===== config.mk =====
export PLATFORM = ihp-sg13g2
export DESIGN_NAME = jtpang_sdram_arb
export DESIGN_NICKNAME = d
export VERILOG_FILES = /design/src/rtl/jtpang_sdram_arb.sv
export SDC_FILE = /design/constraint.sdc
export NUM_CORES = 1
export LEC_CHECK = 0
export CORE_MARGIN = 22
export CORE_UTILIZATION = 62
export CTS_CLUSTER_SIZE = 5
export DETAILED_ROUTE_END_ITERATION = 8
export DONT_BUFFER_PORTS = 1
export GPL_TIMING_DRIVEN = 0
export PLACE_DENSITY_LB_ADDON = 0.12
export SETUP_SLACK_MARGIN = 0.2
export SYNTH_ARGS = -nofsm -noshare
export SYNTH_HDL_FRONTEND = slang
export SYNTH_SLANG_ARGS = --single-unit

===== constraint.sdc =====
create_clock -name clk -period 1.8 [get_ports clk]
set_clock_uncertainty 0.2 [all_clocks]
set_input_delay 0.09 -clock clk [delete_from_list [all_inputs] [get_ports clk]]
set_output_delay 0.09 -clock clk [all_outputs]
set_load 0.1 [all_outputs]

===== src/rtl/jtpang_sdram_arb.sv =====
// JTPANG SDRAM arbiter: round-robin bank reads, download-priority prog path,
// single-command PHY sequencing with a per-transaction watchdog.
module jtpang_sdram_arb #(
  parameter int BURST = 2,
  parameter int TMO   = 255
) (
  input  logic        clk,
  input  logic        rst_n,
  input  logic        downloading,
  input  logic [3:0]  ba_rd,
  input  logic [21:0] ba0_addr,
  input  logic [21:0] ba1_addr,
  input  logic [21:0] ba2_addr,
  input  logic [21:0] ba3_addr,
  output logic [3:0]  ba_ack,
  output logic [3:0]  ba_dst,
  output logic [3:0]  ba_dok,
  output logic [3:0]  ba_rdy,
  output logic [15:0] data_read,
  input  logic [21:0] prog_addr,
  input  logic [15:0] prog_data,
  input  logic [1:0]  prog_mask,
  input  logic [1:0]  prog_ba,
  input  logic        prog_we,
  input  logic        prog_rd,
  output logic        prog_ack,
  output logic        prog_rdy,
  output logic        phy_req,
  output logic        phy_wr,
  output logic [1:0]  phy_ba,
  output logic [21:0] phy_addr,
  output logic [15:0] phy_din,
  output logic [1:0]  phy_mask,
  input  logic        phy_ack,
  input  logic        phy_dvld,
  input  logic [15:0] phy_dout,
  input  logic        phy_wdone,
  output logic        tmo_err
);

  typedef enum logic [1:0] {IDLE, ISSUE, RDATA, WDONE} state_t;

  localparam logic [1:0] LAST  = 2'(BURST - 1);
  localparam logic [7:0] WDLIM = 8'(TMO - 1);

  state_t      state_q, state_d;
  logic [1:0]  ptr_q, ptr_d;
  logic [1:0]  ba_q, ba_d;
  logic        prog_q, prog_d;
  logic        wr_q, wr_d;
  logic [21:0] addr_q, addr_d;
  logic [15:0] din_q, din_d;
  logic [1:0]  mask_q, mask_d;
  logic [1:0]  cnt_q, cnt_d;
  logic [7:0]  wd_q, wd_d;
  logic        tmo_q, tmo_d;
  logic [3:0]  ack_q, ack_d;
  logic [3:0]  dst_q, dst_d;
  logic [3:0]  dok_q, dok_d;
  logic [3:0]  rdy_q, rdy_d;
  logic [15:0] data_q, data_d;
  logic        pack_q, pack_d;
  logic        prdy_q, prdy_d;

  logic        found;
  logic [1:0]  pick;
  logic [1:0]  idx;
  logic [21:0] bank_addr;
  logic        wd_hit;

  // Search ptr+1 .. ptr+4 so the last winner has lowest priority
  always_comb begin
    found = 1'b0;
    pick  = ptr_q;
    idx   = '0;
    for (int i = 1; i <= 4; i++) begin
      idx = ptr_q + 2'(i);
      if (!found && ba_rd[idx]) begin
        found = 1'b1;
        pick  = idx;
      end
    end
  end

  always_comb begin
    unique case (pick)
      2'd0: bank_addr = ba0_addr;
      2'd1: bank_addr = ba1_addr;
      2'd2: bank_addr = ba2_addr;
      default: bank_addr = ba3_addr;
    endcase
  end

  assign wd_hit = (wd_q == WDLIM);

  always_comb begin
    state_d = state_q;
    ptr_d   = ptr_q;
    ba_d    = ba_q;
    prog_d  = prog_q;
    wr_d    = wr_q;
    addr_d  = addr_q;
    din_d   = din_q;
    mask_d  = mask_q;
    cnt_d   = cnt_q;
    wd_d    = wd_q;
    tmo_d   = tmo_q;
    data_d  = data_q;
    ack_d   = '0;
    dst_d   = '0;
    dok_d   = '0;
    rdy_d   = '0;
    pack_d  = 1'b0;
    prdy_d  = 1'b0;
    unique case (state_q)
      IDLE: begin
        if (downloading && (prog_we || prog_rd)) begin
          state_d = ISSUE;
          prog_d  = 1'b1;
          wr_d    = prog_we;
          addr_d  = prog_addr;
          ba_d    = prog_ba;
          din_d   = prog_data;
          mask_d  = prog_mask;
          wd_d    = '0;
        end else if (!downloading && found) begin
          state_d = ISSUE;
          prog_d  = 1'b0;
          wr_d    = 1'b0;
          addr_d  = bank_addr;
          ba_d    = pick;
          ptr_d   = pick;
          din_d   = '0;
          mask_d  = '0;
          wd_d    = '0;
        end
      end
      ISSUE: begin
        wd_d = wd_q + 8'd1;
        if (phy_ack) begin
          if (prog_q) pack_d = 1'b1;
          else        ack_d[ba_q] = 1'b1;
          cnt_d   = '0;
          state_d = wr_q ? WDONE : RDATA;
        end else if (wd_hit) begin
          tmo_d   = 1'b1;
          state_d = IDLE;
        end
      end
      RDATA: begin
        wd_d = wd_q + 8'd1;
        if (phy_dvld) begin
          data_d = phy_dout;
          cnt_d  = cnt_q + 2'd1;
          if (!prog_q) begin
            dok_d[ba_q] = 1'b1;
            dst_d[ba_q] = (cnt_q == 2'd0);
            rdy_d[ba_q] = (cnt_q == LAST);
          end
          if (cnt_q == LAST) begin
            prdy_d  = prog_q;
            state_d = IDLE;
          end
        end else if (wd_hit) begin
          tmo_d   = 1'b1;
          state_d = IDLE;
        end
      end
      WDONE: begin
        wd_d = wd_q + 8'd1;
        if (phy_wdone) begin
          prdy_d  = 1'b1;
          state_d = IDLE;
        end else if (wd_hit) begin
          tmo_d   = 1'b1;
          state_d = IDLE;
        end
      end
      default: state_d = IDLE;
    endcase
  end

  always_ff @(posedge clk or negedge rst_n) begin
    if (!rst_n) begin
      state_q <= IDLE;
      ptr_q   <= 2'd3;
      ba_q    <= '0;
      prog_q  <= 1'b0;
      wr_q    <= 1'b0;
      addr_q  <= '0;
      din_q   <= '0;
      mask_q  <= '0;
      cnt_q   <= '0;
      wd_q    <= '0;
      tmo_q   <= 1'b0;
      data_q  <= '0;
      ack_q   <= '0;
      dst_q   <= '0;
      dok_q   <= '0;
      rdy_q   <= '0;
      pack_q  <= 1'b0;
      prdy_q  <= 1'b0;
    end else begin
      state_q <= state_d;
      ptr_q   <= ptr_d;
      ba_q    <= ba_d;
      prog_q  <= prog_d;
      wr_q    <= wr_d;
      addr_q  <= addr_d;
      din_q   <= din_d;
      mask_q  <= mask_d;
      cnt_q   <= cnt_d;
      wd_q    <= wd_d;
      tmo_q   <= tmo_d;
      data_q  <= data_d;
      ack_q   <= ack_d;
      dst_q   <= dst_d;
      dok_q   <= dok_d;
      rdy_q   <= rdy_d;
      pack_q  <= pack_d;
      prdy_q  <= prdy_d;
    end
  end

  assign phy_req   = (state_q == ISSUE);
  assign phy_wr    = wr_q;
  assign phy_ba    = ba_q;
  assign phy_addr  = addr_q;
  assign phy_din   = din_q;
  assign phy_mask  = mask_q;
  assign ba_ack    = ack_q;
  assign ba_dst    = dst_q;
  assign ba_dok    = dok_q;
  assign ba_rdy    = rdy_q;
  assign data_read = data_q;
  assign prog_ack  = pack_q;
  assign prog_rdy  = prdy_q;
  assign tmo_err   = tmo_q;

endmodule


==> qor.txt, run 1 <==
VDD IR-drop max: 15.5 mV
PD cells: 869 mW/mm2
Top-area cell type share of the netlist area: 50.6%
Die area: 0.0271 mm2
CP max FO: 8
Failing checks: negative hold slack, max-fanout violations
Crit path buffers/inverters: 5
Placed insts: 567
ANT nets after route: 0
Synthesized instance count: 533
Post-Layout Cell Count: 762
Hold Worst Slack: -342 ps
Pins over their fanout limit: 1
TAP cells: 0
Total gr overflow: 0
Initial Util: 64.1%
Crit path kind: flop to flop
Crit path max-delay family: compound AO/OA/AOI/OAI gates
Leak pwr: 238 nW
First-pass GRT wire length: 40.2 mm
#FFs+latches synth: 93
Yosys Warn Count: 1
Post-route DRC: 0
Tmin final: 1730 ps
Number of distinct library cells after synthesis: 30
Critical Path AT: 1740 ps
Worst skew pair latency: 340 ps
Cell taking the most area after synthesis: dfrbpq_1
Clock root buffer: buf_4
Final worst-path setup slack: 71.3 ps
Largest net degree at the start of global routing: 94
H-tree Lvls: 4
Number of global-route vias before repair: 5035
# setup viols final: 0
Final hold violation count: 93
Metal3 wire length: 13.3 mm
Fin nets: 919
Synth Flop Type: dfrbpq_1
Clock transition at path regs: 40 ps
Crit-path cells: buf_8, buf_4, a21oi_1, nor2b_1, a21o_1, buf_2, buf_4, buf_2, a221oi_1, a21oi_1
Initial DRC count: 508
Die Ht: 165 um
Synth top area cells: dfrbpq_1 (51%), o21ai_1 (6.5%), a21oi_1 (5.7%)
Status: finished with violations
Post-synthesis area per instance: 16.9 um2
Rows: 31
Metal2 WL: 15.4 mm
Post-synthesis sequential area ratio: 50.6%
Initial antenna violation count: 0
Fmax: 578 MHz
CP Launch Type: flop
Post-synth net total: 691
Crit. End Element: flop
Worst Tran Pin Value: 509 ps
CTS sink count: 93
Pre-CTS setup slack: -221 ps
Max-slew violation count: 0
Cts bufs inserted: 17
Tot GR Track Use: 13.8%
CP max stage delay: 250 ps
# IOs: 237
Final Power: 11.1 mW
Port buffer count: 0
DP HPWL: 19.1 mm
Antenna cells: 0
Post-Syn Area: 0.00901 mm2
Routed len/inst: 43.4 um
Fraction of layout cells with a size suffix above 1: 12.5%
Via Count: 5700
Layout overhead on the synthesized area: 42.1%
Via density: 7.48
Headroom to the max-slew limit: 79.7%
Part of the cycle the worst path needs: 96.0%
Drt total wl: 33.1 mm
Clk buf depth: 2
Max-Cap Viols: 0
WL Metal4: 4.29 mm
Die W: 165 um
Hold WC Path Type: input port to asynchronous set/reset pin
Worst path required time: 1810 ps
Worst path slowest cell: a221oi_1
RSZ-0062 raised after global routing: yes
Final core occ: 91.0%
Post-synth top cells: dfrbpq_1 (93), o21ai_1 (65), a21oi_1 (57)
TritonCTS clock tree: done
Routability cong.: 0.600
Core ar.: 0.0141 mm2
First-pass DRT Iterations: 5
Most frequent cell after synthesis: dfrbpq_1
[metrics by stage]
stage,setup TNS [ps],cell area (um2),hold slack (ps)
2_1_floorplan,0,9010,-13.6
3_3_place_gp,0,9010,-6.54
3_5_place_dp,-2210,9260,2.83
4_1_cts,0,11900,-320
5_1_grt,0,12800,-338
6_report,0,12800,-342
[path summary, 6_finish.rpt]
kind                                      startpoint                       end  slack (ps)  depth (start not counted)
worst max-delay path            ptr_q[0]$_DFFE_PN1P_  phy_addr[12]$_DFFE_PN0P_          70                         10
worst min-delay path                           rst_n   phy_addr[6]$_DFFE_PN0P_        -340                          0
worst max register to register  ptr_q[0]$_DFFE_PN1P_  phy_addr[12]$_DFFE_PN0P_          70                         10
worst min register to register   wd_q[3]$_DFFE_PN0P_       wd_q[3]$_DFFE_PN0P_         110                          1
max in group asynchronous                      rst_n   phy_addr[2]$_DFFE_PN0P_        1640                          0
min in group clk                            ba_rd[0]       wd_q[0]$_DFFE_PN0P_          10                          4
[registers in the layout, indices dropped and copies added (netlist names), 2 cells and up]
register and flops:
ba_dok 4, ba_rdy 4, data_read 16, phy_addr 22, ptr_q 2, wd_q 8
phy_ba 2, ba_dst 4, state_q 2, ba_ack 4, phy_mask 2, cnt_q 2
phy_din 16
[kinds of logic (layout without fill, tap and decap cells)]
| logic type | Yosys count | in the layout | share of synthesized area (%) |
|---|---|---|---|
| AO/OA/AOI/OAI | 184 | 184 | 21.1 |
| AND/OR/NAND/NOR | 139 | 139 | 15.0 |
| buffers and inverters | 99 | 328 | 9.67 |
| flip-flops | 93 | 93 | 50.6 |
| XOR/XNOR | 1 | 1 | 0.161 |
| multiplexers | 17 | 17 | 3.42 |
[area by class of cell]
| type | instances | area, um2 |
|---|---|---|
| plain buffers | 48 | 644 |
| clock inverters | 3 | 16.3 |
| inverters | 51 | 279 |
| fillers | 311 | 1260 |
| repair buffers | 209 | 3300 |
| flip-flops and latches | 93 | 4560 |
| multi-input cells | 341 | 3610 |
| clock buffers | 17 | 392 |
[worst reg2reg max path: cells and delay by family (launching register included)]
| kind | cells | stage delay, ps |
|---|---|---|
| simple gates | 1 | 110 |
| compound gates | 4 | 580 |
| flops | 1 | 200 |
| buf+inv | 5 | 520 |
[power by group]
part | internal, mW | switching [mW]
clock network | 0.676 | 0.557
registers | 3.91 | 2.74
logic | 1.56 | 1.68
total | 6.14 | 4.99
[cell usage in the layout, fill, tap and decap left out, types with 20 or more instances in the layout]
cell type,count
dlygate4sd3_1,160
dfrbpq_1,90
o21ai_1,65
a21oi_1,56
inv_1,53
buf_1,35
buf_8,34
nand2b_1,26
a221oi_1,24
and3_1,24
buf_4,21
buf_2,20
[what timing repair did]
action / in CTS / in global routing
setup endpoints to repair: 40 / 44
hold endpoints to repair: 174 / 116
setup buffers: 11 / 4
hold buffers: 120 / 41
resized for setup: 42 / 33
pin swaps: 6 / 13
[metal layers]
layer | global-route usage [%] | share of wire, % | vias to the layer above
Metal5 | 0 | 0.33 | -
Metal4 | 1.32 | 13 | 15
Metal3 | 20.5 | 40 | 526
Metal2 | 35.4 | 46 | 2752
Metal1 | - | - | 2407
No activity file was read; power rests on OpenSTA's default activity.
==> inputs of run 2 (changes only) <==
--- a/config.mk
+++ b/config.mk
@@ -6,7 +6,7 @@
 export NUM_CORES = 1
 export LEC_CHECK = 0
 export CORE_MARGIN = 22
-export CORE_UTILIZATION = 62
+export CORE_UTILIZATION = 30
 export CTS_CLUSTER_SIZE = 5
 export DETAILED_ROUTE_END_ITERATION = 8
 export DONT_BUFFER_PORTS = 1
==> qor.txt, run 2 (synthesis results as in run 1) <==
Failing checks: negative hold slack, max-fanout violations
Status: finished with violations
Initial antenna violation count: 0
Worst skew pair latency: 300 ps
Commonest non-fill, non-tap cell in the layout: dlygate4sd3_1
Worst R2R Setup Slack: 40 ps
Fin nets: 934
RSZ-0062 raised after global routing: yes
CTS sink count: 93
Max-slew violation count: 0
Fill cells: 1648
CP max stage delay: 180 ps
Via density: 6.54
Rows: 45
Fraction of layout cells with a size suffix above 1: 14.7%
Leak pwr: 1140 nW
Metal3 wire length: 14.4 mm
Final hold violation count: 93
Area of the multi-input gates: 0.00362 mm2
Clk buf depth: 2
Metal2 WL: 13.9 mm
PD cells: 883 mW/mm2
Routability cong.: 0.633
Cell Area, Placed: 0.00926 mm2
Max reg flops: 22
Number of global-route vias before repair: 5057
Tmin final: 1760 ps
Most frequent cells in the layout: dlygate4sd3_1 (154), dfrbpq_1 (92), o21ai_1 (65)
Largest net degree at the start of global routing: 94
CP max FO: 4
Part of the cycle the worst path needs: 97.7%
Hold WC Path Type: input port to asynchronous set/reset pin
Fmax: 569 MHz
Drt total wl: 30.0 mm
Clock transition at path regs: 30 ps
Tot GR Track Use: 8.05%
First-pass GRT wire length: 41.4 mm
Antenna cells: 0
Worst path required time: 1780 ps
Max-Cap Viols: 0
Die Ht: 217 um
Die area: 0.0472 mm2
Initial Util: 30.6%
WL Metal4: 1.70 mm
Core ar.: 0.0294 mm2
# IOs: 237
Port buffer count: 0
Fin area: 0.0134 mm2
Storage cell area: 0.00456 mm2
DP HPWL: 21.7 mm
TAP cells: 0
Via Count: 5082
Final core occ: 45.6%
Die W: 217 um
Layout overhead on the synthesized area: 48.9%
Worst path slowest cell: dfrbpq_2
Cts bufs inserted: 17
VDD IR-drop max: 17.1 mV
Final Power: 11.8 mW
Post-route DRC: 0
Routed len/inst: 38.6 um
Pins over their fanout limit: 1
Total gr overflow: 0
Clock root buffer: buf_8
H-tree Lvls: 4
Worst Tran Pin Value: 569 ps
TritonCTS clock tree: done
Final worst-path setup slack: 42.0 ps
Crit path kind: flop to flop
ANT nets after route: 0
Initial DRC count: 331
Critical Path AT: 1740 ps
Crit-path cells: buf_8, buf_16, or2_1, buf_8, buf_16, or3_1, buf_8, buf_16, buf_16, buf_1, buf_8, a21o_1, a221oi_1, a21oi_1
Hold Worst Slack: -301 ps
Crit. End Element: flop
Headroom to the max-slew limit: 77.3%
# setup viols final: 0
First-pass DRT Iterations: 4
Pre-CTS setup slack: -490 ps
CP Launch Type: flop
[run 2: cell types whose count changed in the layout (fill, tap and decap cells not counted), moves of 2 or more]
cell / before / now
buf_2: 20 / 33
dfrbpq_1: 90 / 92
buf_4: 21 / 17
nand2_2: 1 / 3
nand2_1: 15 / 13
dlygate4sd3_1: 160 / 154
dfrbpq_2: 3 / 1
buf_16: 4 / 22
buf_8: 34 / 26
[run 2: area by class of cell]
class,instances,share of cell area (%)
Inverter,51,2.07
Clock inverter,3,0.122
Sequential cell,93,34.0
Clock buffer,17,5.58
Buffer,48,4.81
Timing Repair Buffer,224,26.5
Multi-Input combinational cell,341,27.0
[run 2: power breakdown]
part / total (mW) / internal (mW) / switching (mW)
Combinational: 3.24 / 1.71 / 1.52
Clock: 1.98 / 1.33 / 0.641
Sequential: 6.63 / 3.91 / 2.72
[run 2: path summary, 6_finish.rpt]
path / from / endpoint / cells after the start
worst max-delay path: state_q[1]$_DFFE_PN0P_ / phy_addr[12]$_DFFE_PN0P_ / 14
max in group asynchronous: rst_n / phy_din[6]$_DFFE_PN0P_ / 0
worst min register to register: wd_q[6]$_DFFE_PN0P_ / wd_q[6]$_DFFE_PN0P_ / 1
min in group clk: prog_rd / phy_ba[1]$_DFFE_PN0P_ / 4
worst min-delay path: rst_n / phy_addr[11]$_DFFE_PN0P_ / 0
worst max register to register: state_q[1]$_DFFE_PN0P_ / phy_addr[12]$_DFFE_PN0P_ / 14
[run 2: worst max-delay path: cells and delay by family, from the launching register on]
family | cells | cell delay, ps
buf+inv | 9 | 670
flops | 1 | 180
compound gates | 3 | 300
simple gates | 2 | 270
[run 2: repair_timing]
action / in CTS / in global routing
gates resized for setup: 57 / 47
pin swaps: 9 / 16
setup endpoints to repair: 54 / 54
setup buffers: 16 / 19
hold endpoints to repair: 172 / 116
hold buffers: 121 / 34
[run 2: metal layers]
| layer | global-route usage [%] | share of wire [%] | vias up |
|---|---|---|---|
| Metal1 | - | - | 2430 |
| Metal3 | 13.9 | 48 | 219 |
| Metal4 | 0.457 | 5.7 | 4 |
| Metal5 | 0 | 0.017 | - |
| Metal2 | 18.4 | 46 | 2429 |
[run 2: metrics by stage]
step                std cells  TNS, ps
finish                    777        0
global route              777    -35.6
CTS                       724        0
detailed placement        567    -7150
global placement          533        0
floorplan                 533        0
==> inputs of run 3 (changes only) <==
--- a/config.mk
+++ b/config.mk
@@ -6,7 +6,7 @@
 export NUM_CORES = 1
 export LEC_CHECK = 0
 export CORE_MARGIN = 22
-export CORE_UTILIZATION = 30
+export CORE_UTILIZATION = 45
 export CTS_CLUSTER_SIZE = 5
 export DETAILED_ROUTE_END_ITERATION = 8
 export DONT_BUFFER_PORTS = 1
==> qor.txt, run 3 (synthesis results as in run 1) <==
Layout overhead on the synthesized area: 46.9%
CP Launch Type: flop
ANT nets after route: 0
Tot GR Track Use: 10.8%
Final worst-path setup slack: -2.01 ps
Initial Util: 45.6%
Drt total wl: 30.4 mm
TritonCTS clock tree: done
Number of global-route vias before repair: 4950
Crit path max-delay family: buffers and inverters
Die W: 185 um
Commonest non-fill, non-tap cell in the layout: dlygate4sd3_1
Fraction of layout cells with a size suffix above 1: 13.8%
CP max stage delay: 180 ps
# IOs: 237
CTS sink count: 93
Fmax: 555 MHz
Fill cells: 852
DP HPWL: 20.4 mm
Crit path capture: phy_addr[11]$_DFFE_PN0P_
Clock transition at path regs: 30 ps
Worst R2R Setup Slack: -2 ps
Worst reg-to-reg path cell count: 13
Die Ht: 185 um
Crit. End Element: flop
Worst path depth: 13
Fin nets: 918
Critical Path AT: 1770 ps
Cts bufs inserted: 17
RR Endpoint: phy_addr[11]$_DFFE_PN0P_
RSZ-0062 raised after global routing: yes
Most frequent cells in the layout: dlygate4sd3_1 (154), dfrbpq_1 (93), o21ai_1 (65)
Crit path kind: flop to flop
Headroom to the max-slew limit: 77.4%
Failing checks: negative hold slack, max-fanout violations, negative setup slack
Hold Worst Slack: -303 ps
Via Count: 5223
Leak pwr: 553 nW
Via density: 6.86
Post-route DRC: 0
Rows: 37
Antenna cells: 0
First-pass DRT Iterations: 4
Max-Cap Viols: 0
H-tree Lvls: 4
Die area: 0.0344 mm2
Max reg flops: 22
Routed len/inst: 40.0 um
Core ar.: 0.0197 mm2
Hold WC Path Type: input port to asynchronous set/reset pin
PD cells: 888 mW/mm2
Largest net degree at the start of global routing: 94
Part of the cycle the worst path needs: 100%
Initial antenna violation count: 0
Crit-path cells: buf_8, buf_16, or2_1, buf_8, buf_16, or3_1, buf_8, buf_16, buf_16, buf_8, a21o_1, a221oi_1, a21oi_1
First-pass GRT wire length: 39.8 mm
Post-Layout Cell Count: 761
Tmin final: 1800 ps
Worst path slowest cell: dfrbpq_1
Pins over their fanout limit: 1
TNS Setup: -2.01 ps
Worst skew pair latency: 290 ps
Clk buf depth: 2
Status: finished with violations
Port buffer count: 0
Total gr overflow: 0
# setup viols final: 1
Crit path buffers/inverters: 8
TAP cells: 0
Final hold violation count: 93
Clock root buffer: buf_8
Initial DRC count: 425
VDD IR-drop max: 10.9 mV
R2r startpoint: state_q[1]$_DFFE_PN0P_
Max-slew violation count: 0
Routability cong.: 0.594
Worst path required time: 1760 ps
CP Launch Point: state_q[1]$_DFFE_PN0P_
Worst Tran Pin Value: 566 ps
CP max FO: 4
Placed insts: 567
Pre-CTS setup slack: -437 ps
==> run 3: per-stage QoR <==
step                      area [um2]  hold WS, ps  power (mW)  utilization [%]
after detailed placement        9260        -2.49        8.96             46.9
after global routing           13200         -287        12.2             67.1
after global placement          9010        -6.81        8.76             45.7
after floorplan                 9010        -13.6        8.14                -
final                          13200         -303        11.8             67.1
after CTS                      12300         -270        11.4             62.5
==> run 3: worst min-delay path by stage <==
stage / to / start / slack [ps] / depth (start not counted)
after floorplan: ba_ack[0]$_DFF_PN0_ / rst_n / -10 / 0
after global placement: phy_wr$_DFFE_PN0P_ / prog_we / -7 / 2
after detailed placement: phy_wr$_DFFE_PN0P_ / prog_we / -2 / 2
after CTS: phy_addr[5]$_DFFE_PN0P_ / rst_n / -270 / 0
after global routing: phy_addr[5]$_DFFE_PN0P_ / rst_n / -290 / 0
final: phy_addr[5]$_DFFE_PN0P_ / rst_n / -300 / 0
==> run 3: power breakdown <==
group | switching [mW] | total (mW) | internal [mW]
registers | 2.70 | 6.61 | 3.91
logic | 1.54 | 3.16 | 1.62
clock network | 0.647 | 1.98 | 1.33
==> run 3: final cells by class <==
| type | instances | area [um2] | area share, % |
|---|---|---|---|
| flip-flops and latches | 93 | 4560 | 34.4 |
| repair buffers | 208 | 3350 | 25.3 |
| clock inverters | 3 | 16.3 | 0.123 |
| multi-input cells | 341 | 3640 | 27.5 |
| plain buffers | 48 | 651 | 4.92 |
| inverters | 51 | 279 | 2.11 |
| clock buffers | 17 | 749 | 5.66 |
==> run 3: routing by layer <==
metal	wire [um]	GRT usage (%)	vias to the layer above
Metal4	2380	0.889	0
Metal2	15300	26.9	2496
Metal1	-	-	2393
Metal3	12700	16.7	334
Metal5	0	0	-
==> run 3: worst register-to-register path, stage by stage (launching register included) <==
cell	delay [ps]
dfrbpq_1	180
buf_8	80
buf_16	70
or2_1	110
buf_8	80
buf_16	70
or3_1	160
buf_8	90
buf_16	70
buf_16	70
buf_8	70
a21o_1	130
a221oi_1	170
a21oi_1	110
==> run 3: repair_timing <==
action                                 4_1_cts  5_1_grt
resized for setup                           48       43
setup endpoints to repair                   55       46
cloned                                       0        0
pin swaps                                    6       17
setup buffers                               11        9
endpoints found under the hold margin      169      115
hold buffers                               120       34
